--- src/rtl/sseg_disp_ctrl.sv ---
`default_nettype none
// ============================================================================
// Module   : sseg_disp_ctrl
// Purpose  : Register-mapped controller for up to eight seven-segment digits.
//            Each digit is hex-decoded or driven from raw segment bits, with
//            a decimal point, per-digit blink and blank controls, a global
//            enable and optional leading-zero suppression.
// Revision : 1.0 - initial release
// ----------------------------------------------------------------------------
// Parameters
//   NUM_DIGITS : number of digits driven (1..8)
//   BLINK_DIV  : clk cycles per blink half-period (>= 2)
//   ACTIVE_LOW : 1 = segment lit when driven 0, 0 = lit when driven 1
// Ports
//   clk      in   sole clock, rising edge
//   reset    in   asynchronous, active-high reset
//   wr_en    in   write strobe (one register write per cycle)
//   rd_en    in   read strobe
//   addr     in   [3:0]  0..NUM_DIGITS-1 = digit regs, 8 = control reg
//   wr_data  in   [15:0] write data
//   rd_data  out  [15:0] registered read data, held between reads
//   rd_valid out  one-cycle pulse the edge after an accepted rd_en
//   hex      out  [8*NUM_DIGITS-1:0] digit i at [8i+7:8i], bit7 = dp,
//                 bits 6:0 = segments g..a (registered)
// Digit register : [6:0] raw segs, [11:8] nibble, [12] raw_mode, [13] dp,
//                  [14] blink_en, [15] blank, bit 7 reads 0
// Control reg    : [0] enable, [1] lz_suppress, [2] blink_sync (write-only)
// ============================================================================
module sseg_disp_ctrl #(
  parameter int NUM_DIGITS = 6,
  parameter int BLINK_DIV  = 25000000,
  parameter int ACTIVE_LOW = 1
) (
  input  logic                    clk,
  input  logic                    reset,
  input  logic                    wr_en,
  input  logic                    rd_en,
  input  logic [3:0]              addr,
  input  logic [15:0]             wr_data,
  output logic [15:0]             rd_data,
  output logic                    rd_valid,
  output logic [8*NUM_DIGITS-1:0] hex
);

  // --------------------------------------------------------------------------
  // Constants
  // --------------------------------------------------------------------------
  localparam int                    c_cnt_w   = $clog2(BLINK_DIV);
  localparam logic [c_cnt_w-1:0]    c_cnt_max = c_cnt_w'(BLINK_DIV - 1);
  localparam logic [4:0]            c_num_dig = 5'(NUM_DIGITS);
  localparam logic [3:0]            c_ctrl_ad = 4'd8;
  // Digit register write mask: bit 7 is forced to 0 on every write.
  localparam logic [15:0]           c_dig_msk = 16'hFF7F;
  localparam logic [8*NUM_DIGITS-1:0] c_hex_off =
    (ACTIVE_LOW != 0) ? {(8*NUM_DIGITS){1'b1}} : {(8*NUM_DIGITS){1'b0}};

  // --------------------------------------------------------------------------
  // Registers
  // --------------------------------------------------------------------------
  logic [15:0]              r_digit [NUM_DIGITS];
  logic                     r_enable;
  logic                     r_lz;
  logic [c_cnt_w-1:0]       r_blink_cnt;
  logic                     r_blink_phase;
  logic [15:0]              r_rd_data;
  logic                     r_rd_valid;
  logic [8*NUM_DIGITS-1:0]  r_hex;

  // --------------------------------------------------------------------------
  // Address decode
  // --------------------------------------------------------------------------
  logic w_is_digit;
  logic w_is_ctrl;
  logic w_sync;

  assign w_is_digit = ({1'b0, addr} < c_num_dig);
  assign w_is_ctrl  = (addr == c_ctrl_ad);
  assign w_sync     = wr_en & w_is_ctrl & wr_data[2];

  // --------------------------------------------------------------------------
  // Hex nibble to active-high segment pattern (g..a)
  // --------------------------------------------------------------------------
  function automatic logic [6:0] f_hex7(input logic [3:0] n);
    logic [6:0] s;
    case (n)
      4'h0:    s = 7'h3F;
      4'h1:    s = 7'h06;
      4'h2:    s = 7'h5B;
      4'h3:    s = 7'h4F;
      4'h4:    s = 7'h66;
      4'h5:    s = 7'h6D;
      4'h6:    s = 7'h7D;
      4'h7:    s = 7'h07;
      4'h8:    s = 7'h7F;
      4'h9:    s = 7'h6F;
      4'hA:    s = 7'h77;
      4'hB:    s = 7'h7C;
      4'hC:    s = 7'h39;
      4'hD:    s = 7'h5E;
      4'hE:    s = 7'h79;
      default: s = 7'h71;
    endcase
    return s;
  endfunction

  // --------------------------------------------------------------------------
  // Register file writes
  // --------------------------------------------------------------------------
  always_ff @(posedge clk or posedge reset) begin
    if (reset) begin
      for (int i = 0; i < NUM_DIGITS; i++) begin
        r_digit[i] <= 16'h0000;
      end
      r_enable <= 1'b1;
      r_lz     <= 1'b0;
    end else if (wr_en) begin
      for (int i = 0; i < NUM_DIGITS; i++) begin
        if (addr == 4'(i)) begin
          r_digit[i] <= wr_data & c_dig_msk;
        end
      end
      if (w_is_ctrl) begin
        r_enable <= wr_data[0];
        r_lz     <= wr_data[1];
      end
    end
  end

  // --------------------------------------------------------------------------
  // Read path: the mux samples the registers before this edge's write lands,
  // so a same-cycle read and write to one address returns the old contents.
  // --------------------------------------------------------------------------
  logic [15:0] w_rd_word;

  always_comb begin
    w_rd_word = 16'h0000;
    if (w_is_digit) begin
      for (int i = 0; i < NUM_DIGITS; i++) begin
        if (addr == 4'(i)) begin
          w_rd_word = r_digit[i];
        end
      end
    end else if (w_is_ctrl) begin
      w_rd_word = {14'h0000, r_lz, r_enable};
    end
  end

  always_ff @(posedge clk or posedge reset) begin
    if (reset) begin
      r_rd_data  <= 16'h0000;
      r_rd_valid <= 1'b0;
    end else begin
      r_rd_valid <= rd_en;
      if (rd_en) begin
        r_rd_data <= w_rd_word;
      end
    end
  end

  // --------------------------------------------------------------------------
  // Blink timebase. A blink_sync write restarts the period and wins over a
  // wrap happening on the same edge.
  // --------------------------------------------------------------------------
  always_ff @(posedge clk or posedge reset) begin
    if (reset) begin
      r_blink_cnt   <= '0;
      r_blink_phase <= 1'b0;
    end else if (w_sync) begin
      r_blink_cnt   <= '0;
      r_blink_phase <= 1'b0;
    end else if (r_blink_cnt == c_cnt_max) begin
      r_blink_cnt   <= '0;
      r_blink_phase <= ~r_blink_phase;
    end else begin
      r_blink_cnt   <= r_blink_cnt + 1'b1;
    end
  end

  // --------------------------------------------------------------------------
  // Leading-zero detection. A digit is "zero-like" when it is hex mode with
  // nibble 0 and no dp. w_lead[i] is set when digit i and every digit above
  // it are zero-like; digit 0 is always shown.
  // --------------------------------------------------------------------------
  logic [NUM_DIGITS-1:0] w_zero_like;
  logic [NUM_DIGITS-1:0] w_lead;
  logic [NUM_DIGITS-1:0] w_suppress;
  logic                  w_run;

  always_comb begin
    w_lead = '0;
    w_run  = 1'b1;
    for (int i = NUM_DIGITS - 1; i >= 0; i--) begin
      w_run     = w_run & w_zero_like[i];
      w_lead[i] = w_run;
    end
    w_suppress = {NUM_DIGITS{r_lz}} & w_lead & ~NUM_DIGITS'(1);
  end

  // --------------------------------------------------------------------------
  // Per-digit output formatting
  // --------------------------------------------------------------------------
  logic [8*NUM_DIGITS-1:0] w_hex_next;

  for (genvar i = 0; i < NUM_DIGITS; i++) begin : g_digit
    logic [15:0] w_d;
    logic [6:0]  w_seg;
    logic        w_off;
    logic [7:0]  w_lit;

    assign w_d            = r_digit[i];
    assign w_zero_like[i] = ~w_d[12] & (w_d[11:8] == 4'h0) & ~w_d[13];
    assign w_seg          = w_d[12] ? w_d[6:0] : f_hex7(w_d[11:8]);
    // Any of these forces the whole digit (segments and dp) dark.
    assign w_off          = w_d[15] | ~r_enable | (w_d[14] & r_blink_phase)
                          | w_suppress[i];
    assign w_lit          = w_off ? 8'h00 : {w_d[13], w_seg};

    if (ACTIVE_LOW != 0) begin : g_inv
      assign w_hex_next[8*i +: 8] = ~w_lit;
    end else begin : g_pass
      assign w_hex_next[8*i +: 8] = w_lit;
    end
  end

  always_ff @(posedge clk or posedge reset) begin
    if (reset) begin
      r_hex <= c_hex_off;
    end else begin
      r_hex <= w_hex_next;
    end
  end

  // --------------------------------------------------------------------------
  // Outputs
  // --------------------------------------------------------------------------
  assign rd_data  = r_rd_data;
  assign rd_valid = r_rd_valid;
  assign hex      = r_hex;

endmodule
`default_nettype wire

--- config.mk ---
export PLATFORM = ihp-sg13g2
export DESIGN_NAME = sseg_disp_ctrl
export DESIGN_NICKNAME = d
export VERILOG_FILES = /design/src/rtl/sseg_disp_ctrl.sv
export SDC_FILE = /design/constraint.sdc
export NUM_CORES = 1
export LEC_CHECK = 0
export ABC_AREA = 1
export BUFFER_PORTS_ARGS = -buffer_cell sg13g2_buf_2
export CAP_MARGIN = 20
export CORE_ASPECT_RATIO = 0.75
export CORE_MARGIN = 30
export CORE_UTILIZATION = 38
export CTS_CLUSTER_DIAMETER = 80
export DETAILED_ROUTE_END_ITERATION = 8
export GPL_ROUTABILITY_DRIVEN = 0
export MAX_ROUTING_LAYER = Metal4
export SYNTH_ARGS = -nofsm -noshare
export SYNTH_HDL_FRONTEND = slang
export SYNTH_SLANG_ARGS = --single-unit
export TNS_END_PERCENT = 30
--- constraint.sdc ---
create_clock -name clk -period 5.4 [get_ports clk]
set_input_delay 0.81 -clock clk [delete_from_list [all_inputs] [get_ports clk]]
set_output_delay 0.81 -clock clk [all_outputs]
set_load 0.02 [all_outputs]
==> metrics, run 1 <==
outcome=finished, violations left; failing checks=fanout limit; commonest non-fill, non-tap cell in the layout=inv_1; syn_nets=~1100; WHS Path Cells=1; Worst path slowest cell=nor2b_1; top cell type's share of synthesized area=54.8%; Critical R2R Launch=g_digit[5].w_d[11]$_DFFE_PP0P_; Fin. Hold Viols=0; Routed WL=37.1 mm; Final Setup Violations=0; Tcrit/Tclk final=roughly 38%; required time of the critical path=between 5000 and 6000 ps; CP delay by family, top=simple AND/OR/NAND/NOR gates; Ys Warns=1; worst path cell trace=buf_2, nor2_1, nand3_1, nor2b_1, inv_1, nor2_1, inv_1, nand2_1, buf_1, inv_1, o21ai_1, nor2_1; Ports=about 90; via count=7879; max-fanout violation count=1; pwr/cell area=~230 nW/um^2; vias in the first global route=7835; Clk Latency, worst-skew pair=about 370 ps; Yosys cell types=28; Pins Over Slew Limit=0; minimum clock period=~2000 ps; Peak Freq=just under 0.5 GHz; Synth Instances=between 1000 and 1500; share of layout cells above drive strength 1=11.4%; Rel. slew slack=between 80% and 90%; synthesized area=16300 um^2; Post-route DRC=0; Worst R2R Path Depth=8; RSZ-0062 raised after global routing=no; commonest cells after routing, fill and taps aside=185 x inv_1, 182 x dfrbpq_1, 180 x nand2_1; drt initial violations=approximately 470; Area contributors post-synth=dfrbpq_1 55%, nand2_1 8.0%, o21ai_1 7.8%; Max-Cap Viols=0; initial antenna violation count=0; worst hold path type=register to register; synthesis-stage register bit count=approximately 180; Area Overhead vs Synth=15.2%; Seq/Total Area, Yosys=between 50% and 60%; R2R Setup Slk=between 3000 and 4000 ps; vias per cell=roughly 6.2; Util after Layout=44.2%; routed len/inst=29.4 um; hold path start=r_blink_cnt[0]$_DFF_PP0_; cell accounting for the most synthesized area=dfrbpq_1; Setup CP Type=primary input to register; H-tree lvl count=5; Hold-fix buffers, CTS=0; Nets=about 1300; Layout fillers=about 2600; Crit Path Max Fanout=6; Overall Global Routing Usage=slightly above 9%; largest stage delay on the critical path=270 ps; worst reg2reg path endpoint=hex[18]$_DFF_PP1_; grt total ovfl=0; static leakage=approximately 1.6 uW; dpl hpwl=between 20 and 30 mm; post-CTS resize count=0; clock buffer depth=3; core area=approximately 42000 um^2; Worst Setup End Kind=register; overall die width=roughly 300 um; VDD IR max=4560 uV; Startpoint Class=primary input; clk slew on worst S/H paths=roughly 30 ps; First-pass DRT Iterations=4; TNS Setup=0 ps; first-pass GRT wire length=55.3 mm; clock root cell=buf_8; # diodes=0; Tap Cells=0; Mapped Avg Cell Area=about 15 um^2; worst-margin pin slew=356 ps; minimum hold slack=around 280 ps; FP Rows=47; Bufs and invs on worst path=5; Hold EP=r_blink_cnt[0]$_DFF_PP0_; die area=around 70000 um^2; die height=between 200 and 250 um; post-CTS setup buffers=0; final antenna-violating net count=0; CTS tree=done; largest net degree at the start of global routing=17; PortBufs=86; Starting Density=38.4%; Sink Count=approximately 180; skew final=7.01 ps; Crit path arrival time=2300 ps; Num CTS Buffers=just under 50
==> sequential cells by signal, indices dropped and copies added (netlist names) <==
signal	flops
g_digit.w_d	90
hex	48
r_blink_cnt	25
r_blink_phase	1
r_enable	1
r_lz	1
rd_data	15
rd_valid	1
==> cell families (layout without fill, tap and decap cells) <==
kind of cell           after synthesis  after routing  share of synthesized area (%)
other                                1              1                         0.0446
XOR/XNOR                             1              1                         0.0892
flip-flops                         182            182                           54.8
AND/OR/NAND/NOR                    411            411                           20.2
multiplexers                         1              1                          0.112
buffers and inverters              241            405                           8.87
AO/OA/AOI/OAI                      261            261                           15.9
==> cell usage after synthesis <==
master and number:
xnor2_1 1, buf_1 64, nor3_2 4, nand2_2 1, nor2_1 109, nand2_1 180
nor3_1 41, nand2b_1 4, o21ai_1 139, a21o_1 2, and2_1 12, mux2_1 1
a22oi_1 41, nand3_1 28, dfrbpq_1 182, nand3b_1 6, nor2b_1 11, and3_1 2
inv_1 175, nor4_1 5, tielo 1, buf_4 1, nor2b_2 2, a21oi_1 55
inv_4 1, nor2_2 1, nand4_1 5, a221oi_1 24
==> power by group <==
group          internal (uW)  switching, uW
Combinational            240            432
Clock                    885            435
Sequential              2210            148
==> through the flow <==
| stage | power, uW | instance area, um^2 | setup slack, ps | instances |
|---|---|---|---|---|
| 2_1_floorplan | 2790 | 16300 | 1290 | 1098 |
| 3_3_place_gp | 3040 | 17200 | 3000 | 1203 |
| 3_5_place_dp | 3050 | 17200 | 2970 | 1203 |
| 4_1_cts | 4370 | 18700 | 3360 | 1262 |
| 5_1_grt | 4530 | 18700 | 3160 | 1262 |
| 6_report | 4350 | 18700 | 3350 | 1262 |
==> metal layers <==
| metal | GRT usage (%) | routed length [um] |
|---|---|---|
| Metal4 | 0.0415 | 1270 |
| Metal2 | 15.0 | 17700 |
| Metal5 | - | 0 |
| Metal3 | 12.0 | 18100 |
==> worst max-delay path by stage <==
stage | startpoint | cells past startpoint | slack, ps | end
6_report | addr[1] | 12 | 3350 | r_blink_cnt[21]$_DFF_PP0_
5_1_grt | addr[1] | 12 | 3160 | r_blink_cnt[21]$_DFF_PP0_
4_1_cts | addr[1] | 12 | 3360 | r_blink_cnt[21]$_DFF_PP0_
3_5_place_dp | addr[1] | 12 | 2970 | r_blink_cnt[21]$_DFF_PP0_
3_3_place_gp | addr[1] | 12 | 3000 | r_blink_cnt[21]$_DFF_PP0_
2_1_floorplan | reset | 1 | 1290 | g_digit[0].w_d[0]$_DFFE_PP0P_
==> final cells by class <==
cell class | count | area [um^2] | share of cell area (%)
Clock buffer | 49 | 1500 | 8.03
Clock inverter | 10 | 54.4 | 0.290
Inverter | 176 | 963 | 5.14
Multi-Input combinational cell | 674 | 5900 | 31.5
Sequential cell | 182 | 8920 | 47.6
Tie cell | 1 | 7.26 | 0.0387
Timing Repair Buffer | 170 | 1390 | 7.42
(Power assumes the default switching activity.)
==> run 2, diff against run 1 <==
- clock period: 5.4 -> 2 ns (I/O delays scaled with it)
==> metrics, run 2 (synthesized netlist as in run 1, its figures left out) <==
outcome=finished, violations left (unchanged); failing checks=fanout limit (unchanged); Layout fillers=2591 (was 2610); Peak Freq=between 0.5 and 0.6 GHz; clk slew on worst S/H paths=30 ps (about the same); dpl hpwl=29.0 mm (was 28.7 mm); Starting Density=38.4% (unchanged); static leakage=1.57 uW (about the same); Multi-input gate area=5900 um^2 (unchanged); Num CTS Buffers=49 (unchanged); Worst path slowest cell=nand4_1 (was nor2b_1); CTS tree=done (unchanged); DP Cell Count=1217 (was 1203); Final Instance Area=18900 um^2 (was 18700 um^2); largest net degree at the start of global routing=17 (unchanged); die height=239 um (unchanged); max-fanout violation count=1 (unchanged); routed len/inst=29.4 um (about the same); core area=42400 um^2 (unchanged); post-CTS resize count=0 (unchanged); vias in the first global route=7847 (was 7835); global route hottest layer=Metal2 (unchanged); Tap Cells=0 (unchanged); worst path cell trace=nand2_2, nor3_2, nand4_1, nor3_2, nand4_1, buf_1, nor3_1, and2_1, nor2_1, nor3_1 (was buf_2, nor2_1, nand3_1, nor2b_1, inv_1, nor2_1, inv_1, nand2_1, buf_1, inv_1, o21ai_1, nor2_1); Area Overhead vs Synth=16.0% (was 15.2%); Tcrit/Tclk final=about 86%; required time of the critical path=2240 ps (was 5660 ps); clock root cell=buf_8 (unchanged); largest stage delay on the critical path=270 ps (about the same); commonest non-fill, non-tap cell in the layout=inv_1 (unchanged); CP delay by family, top=simple AND/OR/NAND/NOR gates (unchanged); Setup CP Type=register to register (was primary input to register); Routed WL=37.5 mm (was 37.1 mm); pwr/cell area=623 nW/um^2 (was 232 nW/um^2); VDD IR max=19800 uV (was 4560 uV); First-pass DRT Iterations=4 (unchanged); skew final=6.56 ps (was 7.01 ps); RSZ-0062 raised after global routing=no (unchanged); via count=7885 (was 7879); Sink Count=182 (unchanged); share of layout cells above drive strength 1=12.0% (was 11.4%); worst-margin pin slew=329 ps (was 356 ps); Post-route DRC=0 (unchanged); drt initial violations=468 (was 471); Seq. cell area=8920 um^2 (unchanged); Final Setup Violations=0 (unchanged); Design Power=11800 uW (was 4350 uW); minimum clock period=between 1500 and 2000 ps; Crit path arrival time=1960 ps (was 2300 ps); commonest cells after routing, fill and taps aside=184 x inv_1, 182 x dfrbpq_1, 180 x nand2_1 (was 185 x inv_1, 182 x dfrbpq_1, 180 x nand2_1); overall die width=299 um (unchanged); final antenna-violating net count=0 (unchanged); # diodes=0 (unchanged); TNS Setup=0 ps (unchanged); Metal3 Use GR=12.2% (was 12.0%); FP Rows=47 (unchanged); Overall Global Routing Usage=9.42% (was 9.24%); Rel. slew slack=86.9% (was 85.8%); Bufs and invs on worst path=1 (was 5); final std cells w/o fill=1276 (was 1262); Pins Over Slew Limit=0 (unchanged); Crit Path Max Fanout=4 (was 6); PortBufs=86 (unchanged); post-CTS setup buffers=0 (unchanged); vias per cell=6.18 (was 6.24); clock buffer depth=3 (unchanged); Clk Latency, worst-skew pair=380 ps (was 370 ps); area post-placement=17300 um^2 (was 17200 um^2); grt total ovfl=0 (unchanged); Startpoint Class=register (was primary input); Ports=89 (unchanged); Hold-fix buffers, CTS=0 (unchanged); grt Metal2 use=15.2% (was 15.0%); die area=71500 um^2 (unchanged); worst hold path type=primary input to register (was register to register); Max-Cap Viols=0 (unchanged); Fin. Hold Viols=0 (unchanged); minimum hold slack=104 ps (was 282 ps); first-pass GRT wire length=55.9 mm (was 55.3 mm); H-tree lvl count=5 (unchanged); Global Route Metal4 Usage=0.118% (was 0.0415%); Nets=1292 (was 1278); initial antenna violation count=0 (unchanged); Largest register FFs=90 (unchanged); Worst Setup End Kind=register (unchanged)
[run 2: per-layer routing]
metal / part of all wire, % / wire [um] / vias to the layer above
Metal1: - / - / 4073
Metal2: 48 / 18000 / 3605
Metal3: 49 / 18300 / 207
Metal4: 3.3 / 1250 / 0
Metal5: 0 / 0 / -
[run 2: stage by stage]
| stage | utilization [%] | setup slack, ps |
|---|---|---|
| 6_report | 44.5 | 278 |
| 5_1_grt | 44.5 | 64.4 |
| 4_1_cts | 44.5 | 281 |
| 3_5_place_dp | 40.8 | 326 |
| 3_3_place_gp | 40.8 | 375 |
| 2_1_floorplan | - | 511 |
[run 2: path summary, 6_finish.rpt]
check	start	end	slack (ps)	cells after the start
min in group asynchronous	reset	g_digit[4].w_d[15]$_DFFE_PP0P_	300	3
worst min register to register	r_blink_cnt[0]$_DFF_PP0_	r_blink_cnt[0]$_DFF_PP0_	290	1
worst min-delay path	rd_en	rd_valid$_DFF_PP0_	100	1
max in group asynchronous	reset	hex[0]$_DFF_PP1_	1230	5
worst max register to register	r_blink_cnt[0]$_DFF_PP0_	r_blink_cnt[17]$_DFF_PP0_	280	10
worst max-delay path	r_blink_cnt[0]$_DFF_PP0_	r_blink_cnt[17]$_DFF_PP0_	280	10
[run 2: final cells by class]
cell class | count | area share (%)
clock inverters | 10 | 0.288
inverters | 176 | 5.13
flip-flops and latches | 182 | 47.2
clock buffers | 49 | 7.97
tie cells | 1 | 0.0385
multi-input cells | 674 | 31.3
repair buffers | 184 | 8.04
[run 2: report_power, final]
part           internal, uW  total (uW)  switching (uW)
clock network          2390        3560            1170
logic                   650        1810            1160
registers              5970        6380             411
==> run 3, diff against run 2 <==
- CORE_UTILIZATION: 38 -> 59
- PLACE_DENSITY: default -> 0.82
==> metrics, run 3 (synthesized netlist as in run 1, its figures left out) <==
outcome=finished, violations left (unchanged); failing checks=fanout limit (unchanged); Worst Setup End Kind=register (unchanged); Nets=1288 (was 1292); grt total ovfl=0 (unchanged); routed len/inst=28.9 um (was 29.4 um); via count=8163 (was 7885); max-fanout violation count=1 (unchanged); Logic pwr share=15.8% (was 15.4%); Num CTS Buffers=49 (unchanged); commonest non-fill, non-tap cell in the layout=inv_1 (unchanged); Hold-fix buffers, CTS=0 (unchanged); Design Power=11800 uW (about the same); initial antenna violation count=0 (unchanged); CP delay by family, top=simple AND/OR/NAND/NOR gates (unchanged); Post-route DRC=0 (unchanged); worst path cell trace=nand2_2, nor3_2, nand4_1, nor3_2, nand4_1, nor3_2, nand3_1, nand2_1, nor2b_2 (was nand2_2, nor3_2, nand4_1, nor3_2, nand4_1, buf_1, nor3_1, and2_1, nor2_1, nor3_1); Peak Freq=0.573 GHz (was 0.581 GHz); worst hold path type=primary input to register (unchanged); NetSw=2770 uW (was 2740 uW); vias in the first global route=7918 (was 7847); Max-Cap Viols=0 (unchanged); sequential power share=54.0% (was 54.3%); dpl hpwl=27.9 mm (was 29.0 mm); FP Rows=37 (was 47); clock power share=30.2% (was 30.3%); pwr/cell area=626 nW/um^2 (was 623 nW/um^2); Clk Latency, worst-skew pair=380 ps (about the same); required time of the critical path=2250 ps (was 2240 ps); TNS Setup=0 ps (unchanged); First-pass DRT Iterations=5 (was 4); Ports=89 (unchanged); VDD IR max=23000 uV (was 19800 uV); Layout fillers=1230 (was 2591); minimum hold slack=97.0 ps (was 104 ps); Final Setup Violations=0 (unchanged); Tcrit/Tclk final=87.2% (was 86.1%); Area Overhead vs Synth=15.7% (was 16.0%); CTS tree=done (unchanged); overall die width=252 um (was 299 um); share of layout cells above drive strength 1=12.0% (about the same); H-tree lvl count=5 (unchanged); Routed WL=36.7 mm (was 37.5 mm); Overall Global Routing Usage=13.0% (was 9.42%); post-CTS setup buffers=0 (unchanged); worst-margin pin slew=372 ps (was 329 ps); vias per cell=6.42 (was 6.18); minimum clock period=1740 ps (was 1720 ps); drt initial violations=836 (was 468); PortBufs=86 (unchanged); static leakage=0.615 uW (was 1.57 uW); Startpoint Class=register (unchanged); largest stage delay on the critical path=270 ps (about the same); core area=26700 um^2 (was 42400 um^2); die area=51300 um^2 (was 71500 um^2); post-CTS resize count=0 (unchanged); clock buffer depth=3 (unchanged); Crit path arrival time=1990 ps (was 1960 ps); Fin. Hold Viols=0 (unchanged); skew final=11.9 ps (was 6.56 ps); Int Pwr=9010 uW (about the same); clock root cell=buf_8 (unchanged); CP dominant cell by count=nor3_2; Bufs and invs on worst path=0 (was 1); commonest cells after routing, fill and taps aside=184 x inv_1, 182 x dfrbpq_1, 180 x nand2_1 (unchanged); Tap Cells=0 (unchanged); clk slew on worst S/H paths=30 ps (about the same); final antenna-violating net count=0 (unchanged); Largest register FFs=90 (unchanged); largest net degree at the start of global routing=17 (unchanged); Util after Layout=70.5% (was 44.5%); Starting Density=60.9% (was 38.4%); Sink Count=182 (unchanged); RSZ-0062 raised after global routing=no (unchanged); Setup CP Type=register to register (unchanged); final std cells w/o fill=1272 (was 1276); die height=204 um (was 239 um); Crit Path Max Fanout=7 (was 4); Pins Over Slew Limit=0 (unchanged); DP Cell Count=1213 (was 1217); Rel. slew slack=85.1% (was 86.9%); # diodes=0 (unchanged); Sw Ratio=23.5% (was 23.3%); first-pass GRT wire length=55.8 mm (was 55.9 mm); Worst path slowest cell=nor3_2 (was nand4_1)
[run 3: cell count changes in the layout (fill, tap and decap cells not counted), sizes merged]
cell / change
buf: -4
[run 3: path summary, 6_finish.rpt]
path	from	to	slack (ps)	depth (start not counted)
setup / recovery	r_blink_cnt[0]$_DFF_PP0_	r_blink_cnt[24]$_DFF_PP0_	260	9
hold / removal	rd_en	rd_valid$_DFF_PP0_	100	1
setup reg to reg	r_blink_cnt[0]$_DFF_PP0_	r_blink_cnt[24]$_DFF_PP0_	260	9
hold reg to reg	r_blink_cnt[0]$_DFF_PP0_	r_blink_cnt[0]$_DFF_PP0_	280	1
max in group asynchronous	reset	g_digit[4].w_d[1]$_DFFE_PP0P_	1180	5
min in group asynchronous	reset	r_blink_cnt[3]$_DFF_PP0_	330	3
[run 3: metal layers]
layer	wire length (um)	track usage, %
Metal5	0	-
Metal4	2240	0.201
Metal3	17800	16.5
Metal2	16800	21.4
[run 3: area by class of cell]
type	instances	area (um^2)	area share, %
clock buffer	49	1500	7.99
clock inverter	10	54.4	0.289
inverter	176	969	5.14
multi-input combinational	674	5900	31.4
sequential	182	8920	47.3
tie	1	7.26	0.0385
timing repair buffer	180	1480	7.84
[run 3: worst register-to-register path, stage delays in order, from the launching register on]
cell and delay (ps):
dfrbpq_1 200, nand2_2 80, nor3_2 130, nand4_1 260
nor3_2 190, nand4_1 180, nor3_2 270, nand3_1 160
nand2_1 60, nor2b_2 90
[run 3: power by group through the flow]
stage / registers [uW] / clock network (uW) / logic [uW]
after floorplan: 6200 / 0 / 1280
after global placement: 6370 / 0 / 1780
after detailed placement: 6390 / 0 / 1830
after CTS: 6350 / 3560 / 1860
after global routing: 6410 / 3710 / 2080
final: 6370 / 3560 / 1860
[run 3: metrics by stage]
stage	instance area, um^2	setup WS [ps]
floorplan	16300	511
global placement	17300	261
detailed placement	17300	234
CTS	18800	288
global route	18800	64.7
finish	18800	256
